### config.mk
export PLATFORM = ihp-sg13g2
export DESIGN_NAME = cache_controller
export DESIGN_NICKNAME = d
export VERILOG_FILES = /design/src/rtl/cache_pkg.sv /design/src/rtl/cache_stats_counter.sv /design/src/rtl/cache_controller.sv
export SDC_FILE = /design/constraint.sdc
export NUM_CORES = 1
export LEC_CHECK = 0
export BUFFER_PORTS_ARGS = -buffer_cell sg13g2_buf_4
export CAP_MARGIN = 25
export CORE_ASPECT_RATIO = 0.7
export CORE_MARGIN = 20
export CORE_UTILIZATION = 48
export CTS_BUF_LIST = sg13g2_buf_2 sg13g2_buf_4 sg13g2_buf_8
export CTS_CLUSTER_DIAMETER = 120
export DETAILED_ROUTE_END_ITERATION = 8
export PLACE_DENSITY = 0.83
export SYNTH_ARGS = -nofsm -noshare
export SYNTH_HDL_FRONTEND = slang
export SYNTH_SLANG_ARGS = --single-unit
### constraint.sdc
create_clock -name clk -period 1.2 [get_ports clk]
set_input_delay 0.12 -clock clk [delete_from_list [all_inputs] [get_ports clk]]
set_output_delay 0.12 -clock clk [all_outputs]
set_load 0.01 [all_outputs]
### src/rtl/cache_pkg.sv
// Shared types and geometry for the MEM-stage cache controller.
package cache_pkg;

  localparam int unsigned ADDR_W   = 19;
  localparam int unsigned TAG_W    = 10;
  localparam int unsigned INDEX_W  = 6;
  localparam int unsigned OFFSET_W = 3;
  localparam int unsigned WORD_W   = 32;
  localparam int unsigned BLOCK_W  = 64;
  localparam int unsigned STAT_W   = 16;

  localparam logic [31:0] BASE_ADDR_DEFAULT = 32'd1024;

  typedef enum logic [1:0] {
    IDLE      = 2'd0,
    READ_MISS = 2'd1,
    FILL      = 2'd2,
    WRITE     = 2'd3
  } state_e;

  // Offset bit 2 picks the upper word of a 64-bit block.
  function automatic logic [WORD_W-1:0] select_word(input logic [BLOCK_W-1:0] blk,
                                                    input logic               hi);
    return hi ? blk[BLOCK_W-1:WORD_W] : blk[WORD_W-1:0];
  endfunction

endpackage

### src/rtl/cache_stats_counter.sv
// Saturating event counter; only built when CACHE_STATS_EN is defined.
`ifdef CACHE_STATS_EN
module cache_stats_counter #(
  parameter int unsigned W = 16
) (
  input  logic         clk,
  input  logic         rst,
  input  logic         inc_i,
  output logic [W-1:0] count_o
);

  logic [W-1:0] count_q, count_d;

  always_comb begin
    count_d = count_q;
    if (inc_i && (count_q != '1)) count_d = count_q + W'(1);
  end

  always_ff @(posedge clk) begin
    if (rst) count_q <= '0;
    else     count_q <= count_d;
  end

  assign count_o = count_q;

endmodule
`endif

### src/rtl/cache_controller.sv
// MEM-stage front end for a 2-way cache plus SRAM: same-cycle read hits, block fill
// on read miss, write-through/no-write-allocate stores. CACHE_STATS_EN adds hit/miss counters.
module cache_controller
  import cache_pkg::*;
#(
  parameter logic [31:0] BASE_ADDR = BASE_ADDR_DEFAULT
) (
  input  logic                clk,
  input  logic                rst,
  input  logic [31:0]         mem_address,
  input  logic [WORD_W-1:0]   mem_wdata,
  input  logic                mem_r_en,
  input  logic                mem_w_en,
  output logic [WORD_W-1:0]   mem_rdata,
  output logic                ready,
  output logic [ADDR_W-1:0]   cache_address,
  output logic                cache_read_en,
  output logic                cache_invoke_set,
  output logic                cache_fill_en,
  output logic [BLOCK_W-1:0]  cache_fill_data,
  input  logic [WORD_W-1:0]   cache_rdata,
  input  logic                cache_hit,
  output logic [ADDR_W-1:0]   sram_address,
  output logic [WORD_W-1:0]   sram_wdata,
  output logic                sram_r_en,
  output logic                sram_w_en,
  input  logic [BLOCK_W-1:0]  sram_rdata,
  input  logic                sram_ready
`ifdef CACHE_STATS_EN
  ,
  output logic [STAT_W-1:0]   stat_hits,
  output logic [STAT_W-1:0]   stat_misses
`endif
);

  state_e              state_q, state_d;
  logic [BLOCK_W-1:0]  block_q, block_d;
  logic [WORD_W-1:0]   rdata_q, rdata_d;
  logic [ADDR_W-1:0]   addr;
  logic                rd_req;

  // Modulo-2^32 rebase, then truncate: out-of-range addresses simply alias.
  assign addr   = ADDR_W'(mem_address - BASE_ADDR);
  assign rd_req = mem_r_en && !mem_w_en;

  assign cache_address   = addr;
  assign cache_fill_data = block_q;
  assign sram_wdata      = mem_wdata;

  always_ff @(posedge clk) begin
    if (rst) begin
      state_q <= IDLE;
      block_q <= '0;
      rdata_q <= '0;
    end else begin
      state_q <= state_d;
      block_q <= block_d;
      rdata_q <= rdata_d;
    end
  end

  // Next state and per-state handshakes; a store wins over a simultaneous load.
  always_comb begin
    state_d          = state_q;
    block_d          = block_q;
    rdata_d          = rdata_q;
    ready            = 1'b0;
    mem_rdata        = rdata_q;
    cache_read_en    = 1'b0;
    cache_invoke_set = 1'b0;
    cache_fill_en    = 1'b0;
    sram_r_en        = 1'b0;
    sram_w_en        = 1'b0;
    sram_address     = addr;

    case (state_q)
      IDLE: begin
        if (mem_w_en) begin
          cache_invoke_set = cache_hit;
          state_d          = WRITE;
        end else if (rd_req) begin
          if (cache_hit) begin
            cache_read_en = 1'b1;
            mem_rdata     = cache_rdata;
            ready         = 1'b1;
          end else begin
            state_d = READ_MISS;
          end
        end else begin
          ready = 1'b1;
        end
      end
      READ_MISS: begin
        sram_r_en    = 1'b1;
        sram_address = {addr[ADDR_W-1:OFFSET_W], OFFSET_W'(0)};
        if (sram_ready) begin
          block_d = sram_rdata;
          rdata_d = select_word(sram_rdata, addr[OFFSET_W-1]);
          state_d = FILL;
        end
      end
      FILL: begin
        cache_fill_en = 1'b1;
        ready         = 1'b1;
        state_d       = IDLE;
      end
      WRITE: begin
        sram_w_en = 1'b1;
        if (sram_ready) begin
          ready   = 1'b1;
          state_d = IDLE;
        end
      end
      default: state_d = IDLE;
    endcase
  end

`ifdef CACHE_STATS_EN
  logic hit_evt, miss_evt;

  assign hit_evt  = (state_q == IDLE) && rd_req && cache_hit;
  assign miss_evt = (state_q == IDLE) && rd_req && !cache_hit;

  cache_stats_counter #(.W(STAT_W)) u_hits (
    .clk     (clk),
    .rst     (rst),
    .inc_i   (hit_evt),
    .count_o (stat_hits)
  );

  cache_stats_counter #(.W(STAT_W)) u_misses (
    .clk     (clk),
    .rst     (rst),
    .inc_i   (miss_evt),
    .count_o (stat_misses)
  );
`endif

endmodule

==> results of run 1 <==
-- cell usage in the layout (no fill, tap or decap) --
cell / count
nor4_2: 1
nand4_1: 1
and3_1: 1
buf_16: 1
dfrbpq_2: 2
xnor2_1: 5
or2_1: 1
dfrbpq_1: 96
nor2_2: 1
nand2b_1: 4
nor2_1: 34
nor3_1: 34
mux2_1: 128
tiehi: 98
a21oi_1: 1
buf_1: 29
buf_4: 242
and2_1: 5
nand3b_1: 2
o21ai_1: 2
nor3_2: 2
buf_8: 34
nor2b_2: 6
mux2_2: 1
nand2_1: 2
nor2b_1: 92
inv_1: 18
xor2_1: 2
buf_2: 14
-- routing by layer --
layer | track usage | routed length, um | share of wire
Metal2 | 0.225 | 13100 | 0.52
Metal3 | 0.164 | 11800 | 0.47
Metal4 | 0.00181 | 234 | 0.0093
Metal5 | 0 | 0 | 0
-- cells in the mapped netlist (2+ instances only) --
cell type | count | area [um^2]
nand3b_1 | 2 | 25.4
buf_1 | 68 | 494
buf_16 | 9 | 408
inv_1 | 4 | 21.8
mux2_1 | 129 | 2340
o21ai_1 | 2 | 18.1
buf_8 | 5 | 118
nor2_1 | 34 | 247
xnor2_1 | 5 | 72.6
buf_4 | 5 | 72.6
buf_2 | 7 | 63.5
nand2b_1 | 4 | 36.3
and2_1 | 5 | 45.4
dfrbpq_1 | 98 | 4800
nor2b_1 | 98 | 889
nand2_1 | 2 | 14.5
xor2_1 | 2 | 29.0
nor3_1 | 36 | 327
-- sequential cells by signal (all words and copies together) (netlist names) --
register	flops
rdata_q	32
cache_fill_data	64
state_q	2
-- cell type report --
cell class                 instances  area (um^2)
timing repair buffer             303         4300
tie                               98          711
inverter                           4         21.8
fill                             863         5780
clock buffer                      17          401
clock inverter                    14         76.2
multi-input combinational        325         4160
sequential                        98         4800
-- tightest hold or removal path: cells and delay by family --
kind | cells | cell delay, ns
buf+inv | 1 | 0.07
compound gates | 1 | 0.06
simple gates | 1 | 0.08
-- worst max path at each step --
| stage | start | end | slack [ns] |
|---|---|---|---|
| after floorplan | state_q[1] | cache_fill_data[23] | 0.26 |
| after global placement | state_q[1] | mem_rdata[17] | 0.07 |
| after detailed placement | state_q[1] | mem_rdata[19] | 0.01 |
| after CTS | state_q[0] | mem_rdata[20] | -0.05 |
| after global routing | state_q[0] | mem_rdata[31] | -0.11 |
| final | state_q[0] | mem_rdata[31] | -0.02 |
-- per-stage QoR --
stage | hold WS [ns] | cell area [um^2] | worst slack (ns) | power, uW
final | 0.140 | 14500 | -0.0211 | 7970
after global routing | 0.132 | 14500 | -0.110 | 8240
after global placement | 0.240 | 13600 | 0.0722 | 5940
after floorplan | 0.267 | 10800 | 0.261 | 5470
after detailed placement | 0.240 | 13600 | 0.0122 | 5980
after CTS | 0.121 | 14200 | -0.0451 | 7960
-- power groups by stage --
stage | combinational, uW | sequential, uW | clock (uW)
finish | 1340 | 4690 | 1930
global route | 1430 | 4700 | 2100
CTS | 1280 | 4690 | 1980
detailed placement | 1240 | 4740 | 0
global placement | 1210 | 4730 | 0
floorplan | 738 | 4730 | 0
-- timing repair --
item	in CTS	in global routing
endpoints found under the setup margin	32	84
resized for setup	16	44
setup buffers	5	3
pin swaps	2	1
hold endpoints to repair	0	0
-- cells by family after synthesis --
| family | after synthesis | synth area share |
|---|---|---|
| flops | 98 | 0.475 |
| other cells | 1 | 0.000718 |
| mux | 129 | 0.232 |
| xor+xnor | 7 | 0.0101 |
| simple gates | 186 | 0.163 |
| compound gates | 3 | 0.00269 |
| buf+inv | 98 | 0.117 |
==> impl_metrics.csv, run 1 <==
group,metric,value,unit
worst_setup_path,required,1.08,ns
power_and_ir_drop,switching_share,0.179,
worst_setup_path,path_buf_inv,3,
worst_setup_path,reg2reg_to,"cache_fill_data[29]",
logic_synthesis,synthCells,522,
grt,overflow,0,
final_layout,area_growth,43.2,%
worst_setup_path,crit_fanout,5,
worst_setup_path,start_kind,"flip-flop",
worst_setup_path,crit_family,"buffers and inverters",
clock_network,root_buffer,"buf_8",
min_path,hold_path_depth,3,
floorplanning,die_h,161,um
floorplanning,initial_utilization,0.499,
timing,min_period_over_period,1.02,
clock_network,numCtsBuffers,17,
clock_network,clock-sinks,98,
grt,grt_use_total,0.0959,
clock_network,clockBufferDepth,2,
worst_setup_path,critical_path_arrival,1.10,ns
timing,grt_setup_unrepaired,"true",
timing,hold_viol,0,
worst_setup_path,path_class,"reg2out",
final_layout,antennaDiodeCount,0,
worst_setup_path,end_kind,"primary output",
floorplanning,rows,31,
timing,setup_viol,3,
power_and_ir_drop,seq_power_share,0.589,
clock_network,clkTransAtPathRegs,0.03,ns
grt,grt_pass1_vias,4914,
floorplanning,die_x,213,um
run,max_cap_viol_count,0,
timing,worst_slack,-0.0211,ns
logic_synthesis,ys_seq_area_frac,0.475,
logic_synthesis,ys_warn_count,1,
floorplanning,ios,338,
routing,wl_per_cell,29.3,um
power_and_ir_drop,combPwrFrac,0.168,
min_path,hold_start,"sram_ready",
timing,period_needed,1.22,ns
final_layout,drive_above_1_share,0.354,
floorplanning,die-area,34400,um^2
min_path,min_to,"state_q[0]",
clock_network,insertion_delay,0.23,ns
power_and_ir_drop,power_density,551,nW/um^2
logic_synthesis,synth-seq-cells,98,
timing,relSlewSlack,0.892,
worst_setup_path,reg2reg_slack,0.06,ns
placement,numPortBuffers,239,
power_and_ir_drop,power_switching,1430,uW
power_and_ir_drop,p_leak,0.503,uW
floorplanning,core_area,20200,um^2
timing,drv_fanout,1,
timing,fin_setup_tns,-0.0289,ns
clock_network,ctsHoldBuffers,0,
clock_network,cts_max_level,4,
worst_setup_path,crit_chain,"nor2_2, nand4_1, buf_4, buf_4, mux2_1, buf_4",
clock_network,cts_tree,"built",
power_and_ir_drop,pwr-share-clk,0.242,
worst_setup_path,reg2regPathDepth,7,
logic_synthesis,synthFlopType,"dfrbpq_1",
run_status,outcome,"finished, violations left",
grt,grt_pass1_wl,36.6,mm
final_layout,final_core_util,0.715,
routing,routed_wirelength,25.1,mm
worst_setup_path,critical-path-slowest-cell,"dfrbpq_2",
routing,drcViolationCount,0,
placement,dpl.cell_count,820,
final_layout,fin_nets,1013,
min_path,hp-class,"in2reg",
worst_setup_path,slowest_delay,0.19,ns
timing,maxSlewViolCount,0,
routing,drt_pass1_iterations,4,
timing,fin_skew,0.00294,ns
final_layout,stdcell_count,859,
logic_synthesis,syn_avg_cell_area,19.4,um^2
routing,detail-route-antenna-nets,0,
logic_synthesis,synthDistinctLibCells,25,
routing,vias,4418,
grt,antenna_found_initial,0,
timing,fmax,819,MHz
routing,drt-vias-per-instance,5.14,
timing,tightest_slew,0.271,ns
floorplanning,taps,0,
placement,dp_hpwl,21.1,mm
power_and_ir_drop,p_int,6540,uW
worst_setup_path,path_depth,6,
grt,grt_max_degree,17,
logic_synthesis,syn_area,10100,um^2
placement,gp_congestion,0.606,
worst_setup_path,crit_top_cell,"buf_4",
power_and_ir_drop,vdd_drop_max,8830,uV
routing,drtIter0Drc,188,
worst_setup_path,r2r_start,"state_q[1]",
run_status,violations,"fanout limit, setup timing",
Power figures use the tool's default switching activity.
==> inputs of run 2 (changes only) <==
--- a/config.mk
+++ b/config.mk
@@ -9,11 +9,11 @@
 export CAP_MARGIN = 25
 export CORE_ASPECT_RATIO = 0.7
 export CORE_MARGIN = 20
-export CORE_UTILIZATION = 48
+export CORE_UTILIZATION = 45
 export CTS_BUF_LIST = sg13g2_buf_2 sg13g2_buf_4 sg13g2_buf_8
 export CTS_CLUSTER_DIAMETER = 120
 export DETAILED_ROUTE_END_ITERATION = 8
-export PLACE_DENSITY = 0.83
+export PLACE_DENSITY = 0.78
 export SYNTH_ARGS = -nofsm -noshare
 export SYNTH_HDL_FRONTEND = slang
 export SYNTH_SLANG_ARGS = --single-unit
==> constraint.sdc (replaced) <==
create_clock -name clk -period 1.2 [get_ports clk]
set_input_delay 0.36 -clock clk [delete_from_list [all_inputs] [get_ports clk]]
set_output_delay 0.36 -clock clk [all_outputs]
set_load 0.01 [all_outputs]
==> run 2 against run 1 <==
Effect of this change: critical path depth down 1; largest power group unchanged; fmax down 17%; final area is 3.5% higher; global-route usage is 0.13 points lower; final cell count rose by 2.2%; the run still ends with fanout limit, setup timing unresolved; worst hold slack improved by 0.16 ns; largest cell class is now buffers; sequential power hardly changed.
==> impl_metrics.csv, run 2 (synthesis gave the netlist of run 1 again) <==
group,metric,value,unit
final_layout,area_growth,48.1,%
clock_network,clockBufferDepth,2,
min_path,hp-class,"in2reg",
clock_network,clock-sinks,98,
timing,fmax,681,MHz
worst_setup_path,path_class,"in2out",
power_and_ir_drop,power_density,537,nW/um^2
timing,fin_skew,0.00343,ns
clock_network,clkTransAtPathRegs,0.03,ns
floorplanning,core_area,21600,um^2
worst_setup_path,end_kind,"primary output",
timing,tightest_slew,0.215,ns
routing,drcViolationCount,0,
worst_setup_path,critical_path_arrival,1.11,ns
placement,dpl.cell_count,835,
final_layout,final_area,15000,um^2
routing,drt_pass1_iterations,4,
grt,grt_use_total,0.0946,
placement,numPortBuffers,239,
final_layout,largest_register_ffs,64,
run_status,outcome,"finished, violations left",
grt,grt_max_degree,17,
run_status,violations,"fanout limit, setup timing",
final_layout,drive_above_1_share,0.358,
power_and_ir_drop,vdd_drop_max,5750,uV
clock_network,insertion_delay,0.23,ns
grt,grt_pass1_wl,37.8,mm
timing,drv_fanout,1,
floorplanning,die_x,219,um
final_layout,antennaDiodeCount,0,
clock_network,numCtsBuffers,17,
timing,relSlewSlack,0.914,
final_layout,layout_common_cells,"229 x buf_4, 128 x mux2_1, 98 x nor2b_1, 98 x tiehi, 97 x dfrbpq_1",
grt,antenna_found_initial,0,
floorplanning,ios,338,
placement,gp_congestion,0.593,
routing,wl_metal2,13.5,mm
floorplanning,rows,32,
timing,worst_slack,-0.268,ns
clock_network,cts_max_level,4,
routing,vias,4424,
final_layout,layout.cells.most_common,"buf_4",
grt,grt_pass1_vias,4916,
worst_setup_path,crit_fanout,4,
worst_setup_path,start_kind,"input pin",
placement,place_area,13900,um^2
run,max_cap_viol_count,0,
routing,routed_wirelength,25.6,mm
timing,fin_hold_ws,0.295,ns
power_and_ir_drop,total_power,8040,uW
final_layout,fin_nets,1032,
timing,setup_viol,56,
worst_setup_path,required,0.84,ns
timing,hold_viol,0,
floorplanning,die_h,165,um
routing,drtIter0Drc,156,
timing,period_needed,1.47,ns
floorplanning,initial_utilization,0.468,
final_layout,stdcell_count,878,
routing,detail-route-antenna-nets,0,
floorplanning,die-area,36200,um^2
routing,metal4_length,145,um
floorplanning,taps,0,
timing,grt_setup_unrepaired,"true",
clock_network,root_buffer,"buf_8",
clock_network,cts_tree,"built",
routing,wl_per_cell,29.1,um
placement,dp_hpwl,21.6,mm
routing,drt-vias-per-instance,5.04,
power_and_ir_drop,p_leak,0.561,uW
grt,overflow,0,
routing,wl_metal3,11.9,mm
timing,min_period_over_period,1.22,
timing,maxSlewViolCount,0,
run 2: cell types whose count changed in the layout (fill, tap and decap cells not counted), moves of 4 or more:
cell,before,now
buf_2,14,18
buf_16,1,5
buf_1,29,34
buf_4,242,229
buf_8,34,53
nor2b_2,6,0
nor2b_1,92,98
run 2: power breakdown:
| group | switching, uW | internal [uW] |
|---|---|---|
| Sequential | 64.1 | 4630 |
| Clock | 854 | 1070 |
| Combinational | 509 | 914 |
| Total | 1430 | 6610 |
run 2: layout make-up:
| type | count | area [um^2] |
|---|---|---|
| repair buffers | 322 | 4810 |
| tie cells | 98 | 711 |
| inverters | 4 | 27.2 |
| multi-input cells | 325 | 4140 |
| clock buffers | 17 | 401 |
| clock inverters | 14 | 76.2 |
| flip-flops and latches | 98 | 4800 |
| fillers | 966 | 6630 |
run 2: repair_timing:
item / in CTS / in global routing
gates resized for setup: 42 / 13
pin swaps: 8 / 8
hold buffers: 0 / 0
setup buffers: 9 / 5
endpoints found under the setup margin: 53 / 103
cloned: 0 / 0
run 2: worst paths after layout:
check | from | to | slack, ns | depth (start not counted)
setup / recovery | mem_address[12] | sram_address[18] | -0.27 | 5
hold / removal | rst | cache_fill_data[32] | 0.29 | 2
setup reg to reg | state_q[0] | cache_fill_data[56] | -0.01 | 7
hold reg to reg | rdata_q[31] | rdata_q[31] | 0.31 | 2
run 2: critical path, cell delays in order:
cell and delay, ns:
buf_16 0.06, nor4_2 0.22, nand3b_1 0.16, xnor2_1 0.17, buf_4 0.14
run 2: metal layers:
layer | vias to the layer above | GRT usage | part of all wire
Metal5 | - | 0 | 0
Metal3 | 36 | 0.159 | 0.46
Metal2 | 2028 | 0.228 | 0.53
Metal1 | 2360 | - | -
Metal4 | 0 | 0 | 0.0057
run 2: through the flow:
step	util	TNS, ns	setup slack (ns)
floorplan	-	-0.393	-0.120
global placement	0.645	-9.05	-0.242
detailed placement	0.645	-10.06	-0.251
CTS	0.688	-11.48	-0.277
global route	0.693	-16.90	-0.354
finish	0.693	-11.13	-0.268
==> inputs of run 3 (changes only) <==
--- a/config.mk
+++ b/config.mk
@@ -9,7 +9,7 @@
 export CAP_MARGIN = 25
 export CORE_ASPECT_RATIO = 0.7
 export CORE_MARGIN = 20
-export CORE_UTILIZATION = 45
+export CORE_UTILIZATION = 43
 export CTS_BUF_LIST = sg13g2_buf_2 sg13g2_buf_4 sg13g2_buf_8
 export CTS_CLUSTER_DIAMETER = 120
 export DETAILED_ROUTE_END_ITERATION = 8
==> constraint.sdc (replaced) <==
create_clock -name clk -period 1.31 [get_ports clk]
set_input_delay 0.393 -clock clk [delete_from_list [all_inputs] [get_ports clk]]
set_output_delay 0.393 -clock clk [all_outputs]
set_load 0.01 [all_outputs]
==> run 3 against run 2 <==
Effect of this change: the flow still finishes with violations (fanout limit, setup timing); core utilization decreased by 3.8 points; sequential power decreased by 8.3%; register-to-register slack improved by 0.14 ns; via count increased by 0.45%; worst hold slack improved by 0.015 ns; final cell count decreased by 0.34%; final area decreased by 0.13%; clock power decreased by 8%; total power decreased by 8.4%; critical path depth increased by 2.
==> impl_metrics.csv, run 3 (synthesis gave the netlist of run 1 again) <==
group,metric,value,unit
run_status,outcome,"finished, violations left",
run_status,violations,"fanout limit, setup timing",
worst_setup_path,path_class,"in2out",
routing,detail-route-antenna-nets,0,
floorplanning,die_x,223,um
routing,wl_metal2,14.0,mm
grt,overflow,0,
routing,drtIter0Drc,173,
worst_setup_path,slowest_delay,0.14,ns
floorplanning,initial_utilization,0.443,
final_layout,final_core_util,0.655,
power_and_ir_drop,p_int,6050,uW
grt,antenna_found_initial,0,
timing,min_period_over_period,1.16,
timing,relSlewSlack,0.906,
power_and_ir_drop,seq_power_share,0.584,
power_and_ir_drop,combPwrFrac,0.177,
min_path,hp-class,"reg2reg",
floorplanning,die-area,37600,um^2
timing,fin_setup_tns,-7.66,ns
clock_network,cts_max_level,4,
placement,dp_hpwl,21.3,mm
final_layout,area_growth,47.9,%
placement,gp_congestion,0.611,
clock_network,insertion_delay,0.23,ns
final_layout,largest_register_ffs,64,
routing,drt_pass1_iterations,4,
power_and_ir_drop,pwr-share-clk,0.240,
worst_setup_path,required,0.92,ns
clock_network,clkTransAtPathRegs,0.03,ns
grt,grt_pass1_vias,5016,
routing,metal4_length,271,um
floorplanning,taps,0,
run,max_cap_viol_count,0,
timing,maxSlewViolCount,0,
routing,drcViolationCount,0,
worst_setup_path,start_kind,"input pin",
floorplanning,ios,338,
routing,vias,4444,
floorplanning,core_area,22800,um^2
clock_network,cts_tree,"built",
floorplanning,rows,33,
timing,worst_slack,-0.204,ns
final_layout,fin_nets,1029,
grt,grt_pass1_wl,37.8,mm
clock_network,numCtsBuffers,17,
timing,hold_viol,0,
timing,tightest_slew,0.235,ns
timing,drv_fanout,1,
final_layout,antennaDiodeCount,0,
power_and_ir_drop,p_leak,0.639,uW
power_and_ir_drop,switching_share,0.178,
routing,wl_per_cell,29.1,um
power_and_ir_drop,power_density,493,nW/um^2
worst_setup_path,critical_path_arrival,1.12,ns
grt,grt_max_degree,17,
power_and_ir_drop,power_switching,1310,uW
clock_network,clock-sinks,98,
final_layout,layout.cells.most_common,"buf_4",
power_and_ir_drop,vdd_drop_max,5100,uV
timing,period_needed,1.51,ns
timing,grt_setup_unrepaired,"true",
placement,numPortBuffers,239,
timing,fin_skew,0.00359,ns
timing,fmax,660,MHz
timing,setup_viol,46,
clock_network,root_buffer,"buf_8",
grt,grt_use_total,0.0900,
routing,drt-vias-per-instance,5.08,
worst_setup_path,end_kind,"primary output",
worst_setup_path,crit_fanout,5,
final_layout,layout_common_cells,"234 x buf_4, 129 x mux2_1, 98 x nor2b_1, 98 x tiehi, 96 x dfrbpq_1",
worst_setup_path,critical-path-slowest-cell,"buf_2",
final_layout,drive_above_1_share,0.354,
floorplanning,die_h,168,um
worst_setup_path,crit_chain,"buf_16, nor4_2, buf_2, buf_1, nand2_2, xnor2_1, buf_4",
clock_network,clockBufferDepth,2,
routing,wl_metal3,11.2,mm
routing,routed_wirelength,25.5,mm
-- run 3: changes by cell type in the layout (fill, tap and decap cells not counted), sizes merged --
cell / change
buf: -3
-- run 3: worst paths after layout --
| path | from | to | slack, ns | cells past startpoint |
|---|---|---|---|---|
| setup / recovery | mem_address[12] | sram_address[17] | -0.20 | 7 |
| hold / removal | rdata_q[11] | rdata_q[11] | 0.31 | 2 |
| setup reg to reg | state_q[0] | cache_fill_data[18] | 0.13 | 8 |
| hold reg to reg | rdata_q[11] | rdata_q[11] | 0.31 | 2 |
-- run 3: timing repair --
| item | in CTS | in global routing |
|---|---|---|
| setup buffers | 6 | 6 |
| pin swaps | 8 | 7 |
| gates resized for setup | 38 | 20 |
| gates cloned | 0 | 0 |
| endpoints found under the setup margin | 52 | 56 |
| hold buffers | 0 | 0 |
-- run 3: layout make-up --
| cell class | instances | area [um^2] |
|---|---|---|
| clock buffers | 17 | 401 |
| flip-flops and latches | 98 | 4800 |
| inverters | 4 | 23.6 |
| fillers | 1074 | 7860 |
| clock inverters | 14 | 76.2 |
| multi-input cells | 325 | 4140 |
| repair buffers | 319 | 4790 |
| tie cells | 98 | 711 |
-- run 3: worst max-delay path: cells and delay by family --
kind | cells | cell delay (ns)
buf+inv | 4 | 0.43
simple gates | 2 | 0.18
xor+xnor | 1 | 0.12
-- run 3: routing by layer --
metal / share of wire / up-vias / GRT usage
Metal1: - / 2358 / -
Metal2: 0.55 / 2043 / 0.223
Metal3: 0.44 / 43 / 0.145
Metal4: 0.011 / 0 / 0.00178
Metal5: 0 / - / 0
-- run 3: stage by stage --
step | hold slack (ns) | setup slack [ns] | area, um^2 | power (uW) | cells
3_3_place_gp | 0.298 | -0.270 | 13900 | 5500 | 835
3_5_place_dp | 0.298 | -0.252 | 13900 | 5530 | 835
5_1_grt | 0.314 | -0.287 | 14900 | 7620 | 875
6_report | 0.310 | -0.204 | 14900 | 7360 | 875
2_1_floorplan | 0.283 | -0.0756 | 10800 | 5010 | 619
4_1_cts | 0.308 | -0.220 | 14800 | 7390 | 872
-- run 3: power by group through the flow --
stage                     Combinational [uW]  Clock (uW)  Sequential [uW]
after floorplan                          676           0             4330
after global placement                  1160           0             4330
after detailed placement                1190           0             4340
after CTS                               1270        1820             4300
after global routing                    1390        1920             4310
final                                   1300        1760             4300
